--- src/rtl/conv_frame_sched_if.sv ---
// Signal bundle between the conv1 frame scheduler, the image memory, the convolution
// datapath and the result sink. The master side is the scheduler.
interface conv_frame_sched_if #(
  parameter int DATA_WIDTH     = 24,
  parameter int ADDR_WIDTH     = 10,
  parameter int OUT_ADDR_WIDTH = 10
);
  logic                          start;
  logic                          hold;
  logic                          busy;
  logic                          done;
  logic                          err;
  logic                          mem_en;
  logic [ADDR_WIDTH-1:0]         mem_addr;
  logic                          conv_valid_in;
  logic                          conv_valid_out;
  logic signed [DATA_WIDTH-1:0]  conv_data_out;
  logic                          out_valid;
  logic signed [DATA_WIDTH-1:0]  out_data;
  logic [OUT_ADDR_WIDTH-1:0]     out_addr;

  modport master (
    input  start, hold, conv_valid_out, conv_data_out,
    output busy, done, err, mem_en, mem_addr, conv_valid_in,
           out_valid, out_data, out_addr
  );

  modport slave (
    output start, hold, conv_valid_out, conv_data_out,
    input  busy, done, err, mem_en, mem_addr, conv_valid_in,
           out_valid, out_data, out_addr
  );
endinterface

--- src/rtl/conv_frame_sched.sv ---
// Frame scheduler for the conv1 datapath: raster-scans the image memory, strobes the datapath
// and forwards only results belonging to fully populated KxK windows, tagged with their index.
module conv_frame_sched #(
  parameter int DATA_WIDTH     = 24,
  parameter int IMG_W          = 28,
  parameter int IMG_H          = 28,
  parameter int K              = 5,
  parameter int CONV_LAT       = 3,
  parameter int ADDR_WIDTH     = 10,
  parameter int OUT_ADDR_WIDTH = 10
) (
  input  logic               clk,
  input  logic               rst,
  conv_frame_sched_if.master bus
);
  localparam int ROW_W   = (IMG_H > 1) ? $clog2(IMG_H) : 1;
  localparam int COL_W   = (IMG_W > 1) ? $clog2(IMG_W) : 1;
  localparam int PIPE_D  = CONV_LAT + 2;
  localparam int DRAIN_W = $clog2(CONV_LAT + 3);

  typedef enum logic [1:0] {S_IDLE, S_RUN, S_DRAIN, S_DONE} state_t;

  state_t                       r_state;
  state_t                       w_state_nxt;
  logic [ROW_W-1:0]             r_row;
  logic [COL_W-1:0]             r_col;
  logic [ROW_W-1:0]             w_row;
  logic [COL_W-1:0]             w_col;
  logic [ROW_W-1:0]             w_row_nxt;
  logic [COL_W-1:0]             w_col_nxt;
  logic [DRAIN_W-1:0]           r_drain;
  logic                         w_start_acc;
  logic                         w_issue;
  logic                         w_last_pix;
  logic                         w_win;
  logic                         w_accept;
  logic                         w_misalign;
  logic [ADDR_WIDTH-1:0]        w_pix_addr;

  // Index 0 is aligned with mem_en, index 1 with conv_valid_in, the top with conv_valid_out.
  logic [PIPE_D-1:0]            r_iss_pipe;
  logic [PIPE_D-1:0]            r_win_pipe;

  logic [ADDR_WIDTH-1:0]        r_mem_addr;
  logic                         r_busy;
  logic                         r_done;
  logic                         r_err;
  logic [OUT_ADDR_WIDTH-1:0]    r_out_cnt;
  logic                         r_out_valid;
  logic [OUT_ADDR_WIDTH-1:0]    r_out_addr;
  logic signed [DATA_WIDTH-1:0] r_out_data;

  // The accepting start cycle issues pixel (0,0) itself so mem_en follows start by one edge.
  always_comb begin
    w_state_nxt = r_state;
    w_start_acc = 1'b0;
    w_issue     = 1'b0;
    w_row       = r_row;
    w_col       = r_col;
    case (r_state)
      S_IDLE: begin
        if (bus.start) begin
          w_start_acc = 1'b1;
          w_state_nxt = S_RUN;
          w_row       = '0;
          w_col       = '0;
          w_issue     = !bus.hold;
        end
      end
      S_RUN:   w_issue = !bus.hold;
      S_DRAIN: begin
        if (r_drain == DRAIN_W'(CONV_LAT + 2)) w_state_nxt = S_DONE;
      end
      S_DONE:  w_state_nxt = S_IDLE;
      default: w_state_nxt = S_IDLE;
    endcase

    w_last_pix = (w_row == ROW_W'(IMG_H - 1)) && (w_col == COL_W'(IMG_W - 1));
    if (w_issue && w_last_pix) w_state_nxt = S_DRAIN;

    if (w_col == COL_W'(IMG_W - 1)) begin
      w_col_nxt = '0;
      w_row_nxt = w_row + ROW_W'(1);
    end else begin
      w_col_nxt = w_col + COL_W'(1);
      w_row_nxt = w_row;
    end

    w_win      = (w_row >= ROW_W'(K - 1)) && (w_col >= COL_W'(K - 1));
    w_pix_addr = ADDR_WIDTH'(int'(w_row) * IMG_W + int'(w_col));
  end

  assign w_accept   = bus.conv_valid_out && r_win_pipe[PIPE_D-1];
  assign w_misalign = ((r_state == S_RUN) || (r_state == S_DRAIN)) &&
                      (bus.conv_valid_out != r_iss_pipe[PIPE_D-1]);

  // ---- p0: control, scan counters and issue
  always_ff @(posedge clk or posedge rst) begin
    if (rst) begin
      r_state    <= S_IDLE;
      r_row      <= '0;
      r_col      <= '0;
      r_drain    <= '0;
      r_mem_addr <= '0;
      r_busy     <= 1'b0;
      r_done     <= 1'b0;
      r_err      <= 1'b0;
    end else begin
      r_state <= w_state_nxt;
      r_busy  <= (w_state_nxt == S_RUN) || (w_state_nxt == S_DRAIN);
      r_done  <= (w_state_nxt == S_DONE);
      if (w_issue) begin
        r_row      <= w_row_nxt;
        r_col      <= w_col_nxt;
        r_mem_addr <= w_pix_addr;
      end else if (w_start_acc) begin
        r_row <= '0;
        r_col <= '0;
      end
      r_drain <= (r_state == S_DRAIN) ? r_drain + DRAIN_W'(1) : '0;
      if (w_start_acc)     r_err <= 1'b0;
      else if (w_misalign) r_err <= 1'b1;
    end
  end

  // ---- p1..p(CONV_LAT+1): issue/window flags riding alongside the datapath
  always_ff @(posedge clk or posedge rst) begin
    if (rst) begin
      r_iss_pipe <= '0;
      r_win_pipe <= '0;
    end else begin
      r_iss_pipe <= {r_iss_pipe[PIPE_D-2:0], w_issue};
      r_win_pipe <= {r_win_pipe[PIPE_D-2:0], w_issue & w_win};
    end
  end

  // ---- p(CONV_LAT+2): forward gated results with their feature-map index
  always_ff @(posedge clk or posedge rst) begin
    if (rst) begin
      r_out_cnt   <= '0;
      r_out_valid <= 1'b0;
      r_out_addr  <= '0;
      r_out_data  <= '0;
    end else begin
      r_out_valid <= w_accept;
      if (w_accept) begin
        r_out_data <= bus.conv_data_out;
        r_out_addr <= r_out_cnt;
      end
      if (w_start_acc)   r_out_cnt <= '0;
      else if (w_accept) r_out_cnt <= r_out_cnt + OUT_ADDR_WIDTH'(1);
    end
  end

  assign bus.busy          = r_busy;
  assign bus.done          = r_done;
  assign bus.err           = r_err;
  assign bus.mem_en        = r_iss_pipe[0];
  assign bus.mem_addr      = r_mem_addr;
  assign bus.conv_valid_in = r_iss_pipe[1];
  assign bus.out_valid     = r_out_valid;
  assign bus.out_data      = r_out_data;
  assign bus.out_addr      = r_out_addr;
endmodule

--- src/flat_wrapper.sv ---
// flat-port wrapper written by rule: the top's interface ports become plain ports
module conv_frame_sched_flat 
#(
  parameter int DATA_WIDTH     = 24,
  parameter int IMG_W          = 28,
  parameter int IMG_H          = 28,
  parameter int K              = 5,
  parameter int CONV_LAT       = 3,
  parameter int ADDR_WIDTH     = 10,
  parameter int OUT_ADDR_WIDTH = 10
)
  (clk, rst, bus_start, bus_hold, bus_conv_valid_out, bus_conv_data_out, bus_busy, bus_done, bus_err, bus_mem_en, bus_mem_addr, bus_conv_valid_in, bus_out_valid, bus_out_data, bus_out_addr);
  conv_frame_sched_if #(.DATA_WIDTH(DATA_WIDTH), .ADDR_WIDTH(ADDR_WIDTH), .OUT_ADDR_WIDTH(OUT_ADDR_WIDTH)) bus_i ();
  input  logic clk;
  input  logic rst;
  input wire logic [$bits(bus_i.start)-1:0] bus_start;
  input wire logic [$bits(bus_i.hold)-1:0] bus_hold;
  input wire logic [$bits(bus_i.conv_valid_out)-1:0] bus_conv_valid_out;
  input wire logic [$bits(bus_i.conv_data_out)-1:0] bus_conv_data_out;
  output wire logic [$bits(bus_i.busy)-1:0] bus_busy;
  output wire logic [$bits(bus_i.done)-1:0] bus_done;
  output wire logic [$bits(bus_i.err)-1:0] bus_err;
  output wire logic [$bits(bus_i.mem_en)-1:0] bus_mem_en;
  output wire logic [$bits(bus_i.mem_addr)-1:0] bus_mem_addr;
  output wire logic [$bits(bus_i.conv_valid_in)-1:0] bus_conv_valid_in;
  output wire logic [$bits(bus_i.out_valid)-1:0] bus_out_valid;
  output wire logic [$bits(bus_i.out_data)-1:0] bus_out_data;
  output wire logic [$bits(bus_i.out_addr)-1:0] bus_out_addr;
  assign bus_i.start = bus_start;
  assign bus_i.hold = bus_hold;
  assign bus_i.conv_valid_out = bus_conv_valid_out;
  assign bus_i.conv_data_out = bus_conv_data_out;
  assign bus_busy = bus_i.busy;
  assign bus_done = bus_i.done;
  assign bus_err = bus_i.err;
  assign bus_mem_en = bus_i.mem_en;
  assign bus_mem_addr = bus_i.mem_addr;
  assign bus_conv_valid_in = bus_i.conv_valid_in;
  assign bus_out_valid = bus_i.out_valid;
  assign bus_out_data = bus_i.out_data;
  assign bus_out_addr = bus_i.out_addr;
  conv_frame_sched #(.DATA_WIDTH(DATA_WIDTH), .IMG_W(IMG_W), .IMG_H(IMG_H), .K(K), .CONV_LAT(CONV_LAT), .ADDR_WIDTH(ADDR_WIDTH), .OUT_ADDR_WIDTH(OUT_ADDR_WIDTH)) u_core (.clk(clk), .rst(rst), .bus(bus_i));
endmodule
--- config.mk ---
export PLATFORM = asap7
export DESIGN_NAME = conv_frame_sched_flat
export DESIGN_NICKNAME = d
export VERILOG_FILES = /design/src/rtl/conv_frame_sched_if.sv /design/src/rtl/conv_frame_sched.sv /design/src/flat_wrapper.sv
export SDC_FILE = /design/constraint.sdc
export NUM_CORES = 1
export LEC_CHECK = 0
export BUFFER_PORTS_ARGS = -buffer_cell BUFx2_ASAP7_75t_R
export CAP_MARGIN = 10
export CORE_AREA = 2 2 14.3 14.5
export CORNER = BC
export CTS_BUF_LIST = BUFx8_ASAP7_75t_R
export DETAILED_ROUTE_END_ITERATION = 8
export DIE_AREA = 0 0 16.3 16.5
export GPL_TIMING_DRIVEN = 0
export SETUP_SLACK_MARGIN = 40.0
export SYNTH_ARGS = -nofsm -noshare
export SYNTH_HDL_FRONTEND = slang
export SYNTH_SLANG_ARGS = --single-unit
--- constraint.sdc ---
# times in ps, capacitances in fF
create_clock -name clk -period 300 [get_ports clk]
set_clock_uncertainty 5 [all_clocks]
set_input_delay 45 -clock clk [delete_from_list [all_inputs] [get_ports clk]]
set_output_delay 45 -clock clk [all_outputs]
set_load 0.5 [all_outputs]
Word-level counts from Yosys, hierarchy flattened
Index checks and enable logic that the tools add are counted.
{ "totals": {"reg_bits": 83, "latchBits": 0, "ram_bits": 0, "rom_bits": 0, "in_bits": 29, "elab_cells": 67, "n_memories": 0} }
{ "classes": {"addsub": 5, "n_mul": 1, "n_div": 0, "magnitude_cmp": 2, "eq_ne": 10, "shifts": 0, "mux": 22, "bitwise": 1, "reduce_logical": 12} }
{ "op_table": {"columns": ["op", "count"], "rows": [
  ["$mux 5", 9],
  ["$mux 10", 2],
  ["$add 10x1->10 const B", 1],
  ["$add 10x6->10", 1],
  ["$add 5x1->5 const B", 2],
  ["$eq 5x5->1 const B", 2],
  ["$ge 5x3->1 const B", 2],
  ["$eq 2x2->1 const B", 4],
  ["$mul 5x3->8 const B", 1],
  ["$mux 2", 3],
  ["$pmux 2 s3", 1],
  ["$reduce_bool 2->1", 3],
  ["$logic_and 1x1->1", 5],
  ["$mux 1", 5],
  ["$eq 2x1->1 const B", 2],
  ["$add 3x1->3 const B", 1],
  ["$eq 3x3->1 const B", 1],
  ["$mux 3", 1],
  ["$logic_not 2->1", 1],
  ["$logic_or 1x1->1", 2],
  ["$pmux 1 s2", 1],
  ["$and 1x1->1", 1],
  ["$logic_not 1->1", 1],
  ["$ne 1x1->1", 1]
]} }

Longest topological paths before layout
Gate-level depths: netlist of run 1.
{ "logic_depth": {"depth_word": 8, "ltp_mapped": 11, "depth_no_buf": 10} }

Worst setup path after synthesis of run 1
No wires, ideal clock.
{ "synth_timing": {"path_kind": "register -> register", "from": "register u_core.r_state[0]", "to": "register u_core.r_mem_addr[8], in the netlist u_core.bus.mem_addr[8]", "arrival_ps": 290.0, "slack_ps": -9.8, "stages_incl_launch_ff": 11, "period_less_slack_ps": 309.8, "cell_sequence": "DFFASRHQNx1 -> INVx1 -> OR3x1 -> BUFx2 -> BUFx2 -> AND2x2 -> FAx1 -> INVx1 -> AND4x1 -> AND3x1 -> OA31x2"} }
{ "synth_via": {"elab_chain_cells": 4, "word_cells_on_any_way": 7, "cone_classes": "1 x add/sub; 1 x mul; 1 x eq/ne; 3 x mux; 1 x reduce/logical"} }
{ "synth_rtl": {"columns": ["item", "line_no", "text"], "rows": [
  ["from (decl)", "conv_frame_sched.sv:23", "state_t r_state;"],
  ["from (signal assigned)", "conv_frame_sched.sv:109", "r_state <= w_state_nxt;"],
  ["$logic_not 2->1", "conv_frame_sched.sv:60", "case (r_state)"],
  ["$mux 5", "conv_frame_sched.sv:60", null],
  ["$mul 5x3->8", "conv_frame_sched.sv:90", "w_pix_addr = ADDR_WIDTH'(int'(w_row) * IMG_W + int'(w_col));"],
  ["$add 10x6->10", "conv_frame_sched.sv:90", null],
  ["to (signal assigned)", "conv_frame_sched.sv:115", "r_mem_addr <= w_pix_addr;"],
  ["to (decl)", "conv_frame_sched.sv:44", "logic [ADDR_WIDTH-1:0] r_mem_addr;"]
]} }
Parallel ways exist; a longest one is shown, timed or not.
A chain may end at the register's enable or synchronous reset.

Worst setup path in the final report of run 1
{ "layout_timing": {"from": "register u_core.r_state[1]", "to": "register u_core.r_mem_addr[8], in the netlist u_core.bus.mem_addr[8]"} }
Same word-level chain as after synthesis.

==> results_dict.tcl, run 1 <==
set metrics [dict create \
    achievable_freq_ghz 3.52 \
    finalNetCount 622 \
    initial_utilization_pct 40.1 \
    n_fill_cell 799 \
    slew_viol_final 0 \
    worst_hold_path.num_cells 1 \
    worst-endpoint-arrival_ps 306 \
    critical_path.top_delay_family "simple AND/OR/NAND/NOR gates" \
    synth.largest_area_cell "DFFASRHQNx1_ASAP7_75t_R" \
    finalInstanceArea_um2 76.3 \
    timing.critical_path.from_type "flip-flop" \
    total_power_mw 1.67 \
    bufs_on_longest_clock_path 2 \
    ys_seq_area_share_pct 53.0 \
    number_of_distinct_library_cells_after_synthesis 35 \
    synth.avg_cell_area_um2 0.148 \
    worst_pin_slew_ps 137 \
    areaGrowthSynthToFinish_pct 28.4 \
    final_period_minus_worst_setup_slack_ps 284 \
    worstPathCellList "INVx4 -> OR3x1 -> BUFx6f -> BUFx6f -> AND2x4 -> FAx1 -> INVx1 -> AND4x1 -> AND3x1 -> OA31x2" \
    synth-seq-cells 83 \
    synthFlopType "DFFASRHQNx1_ASAP7_75t_R" \
    regToRegStartpoint "u_core.r_state[1]$_DFF_PP0_" \
    clkSlewWorstSetupHoldPaths_ps 13 \
    layout_worst_path_cycle_share_pct 94.6 \
    finish.utilization_pct 51.4 \
    leakage_power_total_nw 38.7 \
    detail_route.iter0.violations 72 \
    ys_warn_count 1 \
    m3WireLength_um 570 \
    core_region_area_um2 148 \
    final_hold_viols 0 \
    route.antenna.remaining_nets 0 \
    die_h_um 16.5 \
    grt_setup_unrepaired "true" \
    crit_fanout 10 \
    holdPathEnd "u_core.r_win_pipe[2]$_DFF_PP0_" \
    post_synth_main_area_contributors "DFFASRHQNx1_ASAP7_75t_R 53%, OA21x2_ASAP7_75t_R 7.2%, OR3x1_ASAP7_75t_R 5.6%" \
    irDropWorstVdd_uv 4460 \
    gpl.final_weighted_congestion 0.548 \
    r2r_slack_ps 16 \
    mappedNetlistArea_um2 59.4 \
    post-place-cells 652 \
    cp.buffers_inverters 4 \
    worst-r2r-cell-count 10 \
    avgRoutedWirePerCell_um 1.75 \
    cts_tree "done" \
    layout_setup_ws_ps 16.2 \
    first_global_vias 3833 \
    detailed_place_hpwl_um 893 \
    post_synth_inst_count 401 \
    first_pass_grt_wire_length_um 1880 \
    seq_power_share_pct 38.5 \
    synth_top_area_share_pct 53.0 \
    combinationalPowerShare_pct 42.2 \
    max_cap_violations 0 \
    slew_headroom_pct 57.2 \
    internal-power_mw 1.14 \
    grt_use_total_pct 5.50 \
    cp-end-kind "flip-flop" \
    die_width_um 16.3 \
    clk-insertion-delay-late_ps 41 \
    pin_count_of_the_biggest_net_entering_global_routing 44 \
    critical-path-max-stage-delay_ps 54 \
    critical-path-slowest-cell "DFFASRHQNx1_ASAP7_75t_R" \
    min-delay-path-class "flip-flop to flip-flop" \
    route.m4.wl_um 104 \
    clock_tree.root_cell "BUFx8_ASAP7_75t_R" \
    worst-setup-path-type "flip-flop to flip-flop" \
    post_synthesis_async_set_or_reset_flop_share_pct 100 \
    drt_first_pass_iters 4 \
    critical_path.most_common_cell "BUFx6f_ASAP7_75t_R" \
    crit_start "u_core.r_state[1]$_DFF_PP0_" \
    cp_data_required_time_ps 322 \
    post-route-drc-count 0 \
    cts_num_sinks 83 \
    net-switching-power_mw 0.530 \
    fin_setup_tns_ps 0 \
    gr-total-overflow 0 \
    drive_above_1_share_pct 37.5 \
    finalWirelength_um 1200 \
    antenna-diode-count 0 \
    detailedPlace.worstSlack_ps -7.66 \
    finalSetupViolations 0 \
    run_status "finished clean" \
    power.density_cell_area_nw_per_um2 21900 \
    min_from "u_core.r_win_pipe[1]$_DFF_PP0_" \
    detailed_place.area_um2 72.2 \
    h-tree-depth 3 \
    total_number_of_vias 4125 \
    die-area_um2 269 \
    worst_r2r_endpoint "u_core.bus.mem_addr[8]$_DFFE_PP0P_" \
    pin_count 79 \
    whs_ps 24.2 \
    power.share.clock_pct 19.3 \
    power_switching_share_pct 31.8 \
    final_cells 685 \
    post_drt_via_cell_ratio 6.02 \
    drt-m2-wl_um 476 \
    std_cell_rows 45 \
    port_buffers 78 \
    numCtsBuffers 9 \
]
[cell usage after synthesis, drive strengths merged, types with 8 or more instances]
master,count
NOR2,9
AOI21,8
AND3,24
INV,77
NAND2,21
BUF,21
AO21,9
OAI21,10
DFFASRHQN,83
AND2,9
OR3,40
OA21,42
[power by group through the flow]
stage | clock network, mW | registers [mW] | logic (mW)
6_report | 0.322 | 0.642 | 0.704
5_1_grt | 0.341 | 0.649 | 0.746
4_1_cts | 0.328 | 0.641 | 0.709
3_5_place_dp | 0 | 0.650 | 0.683
3_3_place_gp | 0 | 0.652 | 0.678
2_1_floorplan | 0 | 0.644 | 0.501
[routing by layer]
layer / up-vias / track usage, % / share of wire (%)
M7: - / 0 / 0
M6: 0 / 0 / 0
M5: 0 / 2.18 / 4.0
M4: 45 / 1.71 / 8.7
M3: 196 / 10.8 / 48
M2: 2303 / 12.3 / 40
M1: 1581 / - / -
[cell usage in the layout (no fill, tap or decap), drive strengths merged]
master and count:
INV 82, XOR2 7, AO21 9, OA21 42, AND3 24, DFFASRHQN 83
AOI211 1, NAND2 21, BUF 128, AND2 9, XNOR2 7, NOR2 9
OAI22 1, OA211 3, AND4 1, OA22 1, OR2 6, AO33 1
FA 3, TIEHI 83, OR3 40, OR5 5, AO31 1, AOI21 8
MAJ 2, OA31 2, OR4 6, OAI21 10
[worst max-delay path by stage]
| stage | depth (start not counted) | slack [ps] | endpoint |
|---|---|---|---|
| after floorplan | 11 | 16 | u_core.bus.mem_addr[8]$_DFFE_PP0P_ |
| after global placement | 10 | -6 | u_core.bus.mem_addr[8]$_DFFE_PP0P_ |
| after detailed placement | 10 | -8 | u_core.bus.mem_addr[8]$_DFFE_PP0P_ |
| after CTS | 11 | 14 | u_core.bus.mem_addr[8]$_DFFE_PP0P_ |
| after global routing | 11 | 6 | u_core.bus.mem_addr[8]$_DFFE_PP0P_ |
| final | 10 | 16 | u_core.bus.mem_addr[8]$_DFFE_PP0P_ |
[cells by family after synthesis]
group                    share of synthesized area, %
adder cells (fa/ha/maj)                          1.47
XOR/XNOR                                         3.80
buffers and inverters                            8.52
AND/OR/NAND/NOR                                  18.3
AO/OA/AOI/OAI                                    14.8
flip-flops                                       53.0
other                                          0.0736
[sequential cells by signal, indices dropped and copies added (netlist names), 3 cells and up]
| register | cells |
|---|---|
| u_core.r_drain | 3 |
| u_core.r_win_pipe | 5 |
| u_core.bus.mem_addr | 10 |
| u_core.bus.out_addr | 10 |
| u_core.r_iss_pipe | 5 |
| u_core.r_row | 5 |
| u_core.r_col | 5 |
| u_core.r_out_cnt | 10 |
| u_core.bus.out_data | 24 |
[cell type report]
cell class | instances | area [µm²] | share of cell area [%]
clock inverter | 5 | 0.335 | 0.440
timing repair buffer | 96 | 7.55 | 9.90
multi-input combinational | 219 | 23.1 | 30.3
inverter | 77 | 3.47 | 4.55
clock buffer | 11 | 1.92 | 2.52
buffer | 21 | 2.16 | 2.83
sequential | 83 | 31.5 | 41.2
tie | 83 | 3.63 | 4.76
tap | 90 | 2.62 | 3.44
[timing repair]
| action | CTS | global route |
|---|---|---|
| hold buffers | 0 | 0 |
| resized for setup | 3 | 2 |
| gates cloned | 0 | 0 |
| endpoints found under the setup margin | 6 | 6 |
| setup buffers | 13 | 4 |
| pin swaps | 10 | 9 |
Note: power is estimated with default switching activity, not from simulation.
==> run 2: changes to the inputs <==
ABC_AREA = 1   (was unset)
CELL_PAD_IN_SITES_DETAIL_PLACEMENT = 1   (was unset)
CELL_PAD_IN_SITES_GLOBAL_PLACEMENT = 2   (was unset)
CORE_AREA = 2 2 15.4 15.6   (was 2 2 14.3 14.5)
DIE_AREA = 0 0 17.4 17.6   (was 0 0 16.3 16.5)
PLACE_DENSITY_LB_ADDON = 0.1   (was unset)
==> results_dict.tcl, run 2 <==
set metrics [dict create \
    post_drt_via_cell_ratio 5.59 \
    post-route-drc-count 0 \
    leakage_power_total_nw 40.2 \
    max_cap_violations 0 \
    avgRoutedWirePerCell_um 1.77 \
    grt.m4_usage_pct 1.43 \
    pin_count_of_the_biggest_net_entering_global_routing 38 \
    power.density_cell_area_nw_per_um2 18500 \
    slew_headroom_pct 76.9 \
    endpoint "u_core.bus.mem_addr[8]$_DFFE_PP0P_" \
    initial_utilization_pct 34.6 \
    die-area_um2 306 \
    postCtsHoldBufs 0 \
    min-delay-path-class "primary input to flip-flop" \
    worst-r2r-cell-count 11 \
    r2r_slack_ps 11 \
    final_hold_viols 0 \
    ys_seq_area_share_pct 51.5 \
    h-tree-depth 3 \
    synth.cells.most_frequent "91 x INVx1_ASAP7_75t_R, 83 x DFFASRHQNx1_ASAP7_75t_R, 57 x AO21x1_ASAP7_75t_R" \
    die_width_um 17.4 \
    use_m3_pct 10.7 \
    total_number_of_vias 4064 \
    numCtsBuffers 9 \
    most-common-layout-cells "93 x INVx1_ASAP7_75t_R, 89 x BUFx2_ASAP7_75t_R, 83 x DFFASRHQNx1_ASAP7_75t_R, 83 x TIEHIx1_ASAP7_75t_R, 57 x AO21x1_ASAP7_75t_R" \
    port_buffers 78 \
    synth.avg_cell_area_um2 0.143 \
    pin_count 79 \
    first_pass_grt_wire_length_um 2050 \
    drt_first_pass_iters 4 \
    core_region_area_um2 176 \
    layout_worst_path_cycle_share_pct 96.5 \
    worst_r2r_endpoint "u_core.bus.mem_addr[8]$_DFFE_PP0P_" \
    number_of_distinct_library_cells_after_synthesis 31 \
    layout_commonest_cell "INVx1_ASAP7_75t_R" \
    crit_fanout 6 \
    grt_setup_unrepaired "true" \
    worst-endpoint-arrival_ps 313 \
    worst_pin_slew_ps 74.1 \
    clock_tree.root_cell "BUFx8_ASAP7_75t_R" \
    post-place-cells 689 \
    post_synth_inst_count 429 \
    worst-setup-path-type "flip-flop to flip-flop" \
    layout_setup_ws_ps 10.6 \
    std_cell_rows 49 \
    detailed_place_hpwl_um 994 \
    clkSlewWorstSetupHoldPaths_ps 13 \
    run_status "finished clean" \
    bufs_on_longest_clock_path 2 \
    finish.utilization_pct 44.5 \
    drive_above_1_share_pct 33.2 \
    globalRoutem2Util_pct 11.1 \
    irDropWorstVdd_uv 3910 \
    cp-end-kind "flip-flop" \
    gpl.final_weighted_congestion 0.524 \
    detailed_place.area_um2 74.0 \
    finalWirelength_um 1290 \
    regToRegStartpoint "u_core.r_state[1]$_DFF_PP0_" \
    die_h_um 17.6 \
    finalNetCount 657 \
    areaGrowthSynthToFinish_pct 28.4 \
    post_synthesis_async_set_or_reset_flop_share_pct 100 \
    clk-insertion-delay-late_ps 42 \
    max_reg_flops 24 \
    cts_tree "done" \
    most_frequent_cell_after_synthesis "INVx1_ASAP7_75t_R" \
    detail_route.iter0.violations 74 \
    post_synth_main_area_contributors "DFFASRHQNx1_ASAP7_75t_R 51%, AO21x1_ASAP7_75t_R 8.2%, INVx1_ASAP7_75t_R 6.5%" \
    whs_ps 10.4 \
    crit_start "u_core.r_state[1]$_DFF_PP0_" \
    detailedPlace.worstSlack_ps -33.6 \
    synth-seq-cells 83 \
    final_cells 727 \
    first_global_vias 4032 \
    final_period_minus_worst_setup_slack_ps 289 \
    total_power_mw 1.45 \
    cts_num_sinks 83 \
    mappedNetlistArea_um2 61.1 \
    gr-total-overflow 0 \
    synth.largest_area_cell "DFFASRHQNx1_ASAP7_75t_R" \
    antenna-diode-count 0 \
    finalSetupViolations 0 \
    grt_use_total_pct 5.23 \
    finalInstanceArea_um2 78.5 \
    ys_warn_count 1 \
    synth_top_area_share_pct 51.5 \
    timing.critical_path.from_type "flip-flop" \
    gr-max-usage-layer "M2" \
    achievable_freq_ghz 3.46 \
    n_fill_cell 1180 \
    fin_setup_tns_ps 0 \
    synthFlopType "DFFASRHQNx1_ASAP7_75t_R" \
    cp_data_required_time_ps 323 \
    route.antenna.remaining_nets 0 \
    slew_viol_final 0 \
]
==> run 2: changes by cell type in the layout (fill, tap and decap cells not counted), moves of 5 or more <==
| cell | before | now |
|---|---|---|
| NOR2x1_ASAP7_75t_R | 7 | 36 |
| OR3x1_ASAP7_75t_R | 38 | 1 |
| AND2x2_ASAP7_75t_R | 8 | 37 |
| INVx1_ASAP7_75t_R | 74 | 93 |
| AND3x1_ASAP7_75t_R | 23 | 13 |
| NAND2x1_ASAP7_75t_R | 21 | 12 |
| AO21x1_ASAP7_75t_R | 9 | 57 |
| XOR2x1_ASAP7_75t_R | 0 | 5 |
| OA21x2_ASAP7_75t_R | 42 | 11 |
==> run 2: what timing repair did <==
item                                    CTS  global route
endpoints found under the setup margin    8             7
setup buffers                            16             7
pin swaps                                16             7
resized for setup                         5             2
==> run 2: how the worst min path moves through the flow <==
| stage | cells after the start | start | to | slack, ps |
|---|---|---|---|---|
| 2_1_floorplan | 1 | u_core.r_iss_pipe[2]$_DFF_PP0_ | u_core.r_iss_pipe[3]$_DFF_PP0_ | 26 |
| 3_3_place_gp | 1 | u_core.r_iss_pipe[2]$_DFF_PP0_ | u_core.r_iss_pipe[3]$_DFF_PP0_ | 26 |
| 3_5_place_dp | 1 | u_core.r_win_pipe[0]$_DFF_PP0_ | u_core.r_win_pipe[1]$_DFF_PP0_ | 26 |
| 4_1_cts | 2 | bus_conv_data_out[11] | u_core.bus.out_data[11]$_DFFE_PP0P_ | 9 |
| 5_1_grt | 2 | bus_conv_data_out[13] | u_core.bus.out_data[13]$_DFFE_PP0P_ | 8 |
| 6_report | 2 | bus_conv_data_out[11] | u_core.bus.out_data[11]$_DFFE_PP0P_ | 10 |
==> run 2: metal layers <==
metal / up-vias / routed length (µm)
M1: 1605 / -
M2: 2267 / 512
M3: 138 / 633
M4: 54 / 70
M5: 0 / 69
M6: 0 / 0
M7: - / 0
==> run 2: cell type report <==
| type | count | area [µm²] | area share [%] |
|---|---|---|---|
| inverters | 94 | 4.18 | 5.33 |
| multi-input cells | 237 | 24.7 | 31.5 |
| plain buffers | 14 | 1.15 | 1.47 |
| repair buffers | 103 | 8.49 | 10.8 |
| clock buffers | 10 | 1.75 | 2.23 |
| flip-flops and latches | 83 | 31.5 | 40.1 |
| clock inverters | 5 | 0.277 | 0.353 |
| well taps | 98 | 2.86 | 3.64 |
| tie cells | 83 | 3.63 | 4.62 |
==> run 2: power breakdown <==
part | switching [mW] | internal (mW)
sequential | 0.0522 | 0.526
combinational | 0.248 | 0.327
clock | 0.143 | 0.156
==> run 2: cells by family after synthesis <==
group	Yosys count	synth area share, %
and+or+nand+nor	120	18.6
buffers and inverters	108	8.66
adders and majority gates	3	1.00
DFF	83	51.5
xor gates and xnor gates	19	5.10
AOI/OAI and AO/OA	95	15.1
other	1	0.0715
==> run 2: critical path: stages, from the launching register on <==
cell and delay (ps):
DFFASRHQNx1_ASAP7_75t_R 56, NAND2x2_ASAP7_75t_R 20, OAI21x1_ASAP7_75t_R 22, XOR2x1_ASAP7_75t_R 26
XOR2x1_ASAP7_75t_R 23, AO21x1_ASAP7_75t_R 18, BUFx3_ASAP7_75t_R 15, FAx1_ASAP7_75t_R 27
BUFx3_ASAP7_75t_R 20, NOR3x2_ASAP7_75t_R 14, XOR2x1_ASAP7_75t_R 20, AOI21x1_ASAP7_75t_R 9
==> run 3: changes to the inputs <==
CORE_AREA = 2 2 14.5 14.7   (was 2 2 15.4 15.6)
DIE_AREA = 0 0 16.5 16.7   (was 0 0 17.4 17.6)
PLACE_DENSITY = 0.95   (was unset)
PLACE_DENSITY_LB_ADDON = unset   (was 0.1)
clock period = 345 ps   (was 300 ps; I/O delays follow)
==> results_dict.tcl, run 3 (same netlist as run 2, synthesis figures left out) <==
set metrics [dict create \
    run_status "finished clean" \
    clock_tree.root_cell "BUFx8_ASAP7_75t_R" \
    drive_above_1_share_pct 32.6 \
    finalSetupViolations 0 \
    worst-endpoint-arrival_ps 320 \
    post_drt_via_cell_ratio 5.75 \
    layout_commonest_cell "INVx1_ASAP7_75t_R" \
    clk-insertion-delay-late_ps 42 \
    gr-total-overflow 0 \
    die_h_um 16.7 \
    detailed_place_hpwl_um 1010 \
    core_region_area_um2 154 \
    regToRegStartpoint "u_core.r_state[1]$_DFF_PP0_" \
    cp.buffers_inverters 3 \
    combinationalPowerShare_pct 39.3 \
    avgRoutedWirePerCell_um 1.80 \
    pin_count_of_the_biggest_net_entering_global_routing 37 \
    endpoint "u_core.bus.mem_addr[7]$_DFFE_PP0P_" \
    max_cap_violations 0 \
    crit_fanout 4 \
    finalInstanceArea_um2 77.4 \
    most-common-layout-cells "90 x INVx1_ASAP7_75t_R, 89 x BUFx2_ASAP7_75t_R, 83 x DFFASRHQNx1_ASAP7_75t_R, 83 x TIEHIx1_ASAP7_75t_R, 57 x AO21x1_ASAP7_75t_R" \
    power.density_cell_area_nw_per_um2 16300 \
    h-tree-depth 3 \
    layout_setup_ws_ps 47.3 \
    fin_setup_tns_ps 0 \
    critical_path.top_delay_family "compound AO/OA/AOI/OAI gates" \
    critical-path-slowest-cell "DFFASRHQNx1_ASAP7_75t_R" \
    power_switching_share_pct 31.8 \
    bufs_on_longest_clock_path 2 \
    final_cells 711 \
    cts_tree "done" \
    finalNetCount 646 \
    irDropWorstVdd_uv 3440 \
    net-switching-power_mw 0.402 \
    std_cell_rows 46 \
    cts_num_sinks 83 \
    cp-end-kind "flip-flop" \
    grt_use_total_pct 5.70 \
    die-area_um2 276 \
    die_width_um 16.5 \
    route.antenna.remaining_nets 0 \
    r2r_slack_ps 47 \
    achievable_freq_ghz 3.36 \
    first_pass_grt_wire_length_um 2010 \
    slew_viol_final 0 \
    critical_path_depth 12 \
    initial_utilization_pct 39.6 \
    worst-setup-path-type "flip-flop to flip-flop" \
    gpl.final_weighted_congestion 0.551 \
    critical-path-max-stage-delay_ps 54 \
    post-route-drc-count 0 \
    worst_r2r_endpoint "u_core.bus.mem_addr[7]$_DFFE_PP0P_" \
    seq_power_share_pct 39.7 \
    total_number_of_vias 4085 \
    crit_start "u_core.r_state[1]$_DFF_PP0_" \
    port_buffers 78 \
    clkSlewWorstSetupHoldPaths_ps 14 \
    numCtsBuffers 9 \
    detailed_place.area_um2 73.7 \
    first_global_vias 4000 \
    grt_setup_unrepaired "false" \
    leakage_power_total_nw 39.1 \
    slew_headroom_pct 76.8 \
    total_power_mw 1.27 \
    worst_pin_slew_ps 74.4 \
    worstPathCellList "NAND2x2 -> OAI21x1 -> NOR2x1 -> AOI21x1 -> INVx1 -> AO21x1 -> BUFx3 -> FAx1 -> BUFx3 -> OA21x2 -> NOR2x1 -> AO21x1" \
    detail_route.iter0.violations 101 \
    areaGrowthSynthToFinish_pct 26.7 \
    post-place-cells 683 \
    finalWirelength_um 1280 \
    power.share.clock_pct 21.0 \
    internal-power_mw 0.864 \
    antenna-diode-count 0 \
    final_hold_viols 0 \
    worst-r2r-cell-count 12 \
    timing.critical_path.from_type "flip-flop" \
    cp_data_required_time_ps 368 \
    pin_count 79 \
    layout_worst_path_cycle_share_pct 86.3 \
    drt_first_pass_iters 3 \
    min-delay-path-class "primary input to flip-flop" \
    postCtsHoldBufs 0 \
    final_period_minus_worst_setup_slack_ps 298 \
    detailedPlace.worstSlack_ps 10.7 \
    max_reg_flops 24 \
]
run 3: cell count changes in the layout (fill, tap and decap cells not counted), moves of 2 or more:
cell	delta
INVx1_ASAP7_75t_R	-3
INVx2_ASAP7_75t_R	+2
INVx5_ASAP7_75t_R	+2
BUFx3_ASAP7_75t_R	-9
run 3: cell type report:
| type | instances | area, µm² |
|---|---|---|
| multi-input combinational | 237 | 24.8 |
| fill | 1075 | 76.8 |
| timing repair buffer | 92 | 7.44 |
| inverter | 94 | 4.20 |
| tie | 83 | 3.63 |
| clock inverter | 7 | 0.539 |
| buffer | 14 | 1.15 |
| tap | 92 | 2.68 |
| clock buffer | 9 | 1.57 |
| sequential | 83 | 31.5 |
run 3: how the worst min path moves through the flow:
stage,slack [ps],startpoint,cells past startpoint,end
2_1_floorplan,26,u_core.r_iss_pipe[2]$_DFF_PP0_,1,u_core.r_iss_pipe[3]$_DFF_PP0_
3_3_place_gp,26,u_core.r_win_pipe[0]$_DFF_PP0_,1,u_core.r_win_pipe[1]$_DFF_PP0_
3_5_place_dp,26,u_core.r_iss_pipe[2]$_DFF_PP0_,1,u_core.r_iss_pipe[3]$_DFF_PP0_
4_1_cts,16,bus_conv_data_out[13],2,u_core.bus.out_data[13]$_DFFE_PP0P_
5_1_grt,13,bus_conv_data_out[17],2,u_core.bus.out_data[17]$_DFFE_PP0P_
6_report,17,bus_conv_data_out[10],2,u_core.bus.out_data[10]$_DFFE_PP0P_
run 3: routing by layer:
metal | share of wire [%] | wire length (µm) | global-route usage, %
M7 | 0 | 0 | 0
M4 | 8.0 | 103 | 1.65
M5 | 5.0 | 64 | 2.44
M6 | 0 | 0 | 0
M3 | 49 | 630 | 11.4
M2 | 38 | 481 | 12.4
run 3: repair_timing:
item | in CTS | in global routing
setup buffers | 4 | 8
pin swaps | 1 | 6
gates resized for setup | 2 | 5
setup endpoints to repair | 3 | 3
run 3: per-stage QoR:
stage	utilization, %	hold slack [ps]
after global placement	47.4	26.3
after global routing	50.2	12.9
after CTS	49.5	15.8
after floorplan	-	25.8
after detailed placement	47.8	26.5
final	50.2	17.1
run 3: worst reg2reg max path, stage delays in order, from the launching register on:
cell and delay, ps:
DFFASRHQNx1_ASAP7_75t_R 54, NAND2x2_ASAP7_75t_R 16, OAI21x1_ASAP7_75t_R 27, NOR2x1_ASAP7_75t_R 25, AOI21x1_ASAP7_75t_R 18, INVx1_ASAP7_75t_R 12
AO21x1_ASAP7_75t_R 17, BUFx3_ASAP7_75t_R 16, FAx1_ASAP7_75t_R 33, BUFx3_ASAP7_75t_R 21, OA21x2_ASAP7_75t_R 19, NOR2x1_ASAP7_75t_R 7
AO21x1_ASAP7_75t_R 14
run 3: power by group through the flow:
| stage | logic (mW) | registers, mW | clock network, mW |
|---|---|---|---|
| finish | 0.497 | 0.502 | 0.266 |
| global route | 0.526 | 0.508 | 0.281 |
| CTS | 0.499 | 0.503 | 0.272 |
| detailed placement | 0.493 | 0.509 | 0 |
| global placement | 0.483 | 0.510 | 0 |
| floorplan | 0.352 | 0.506 | 0 |
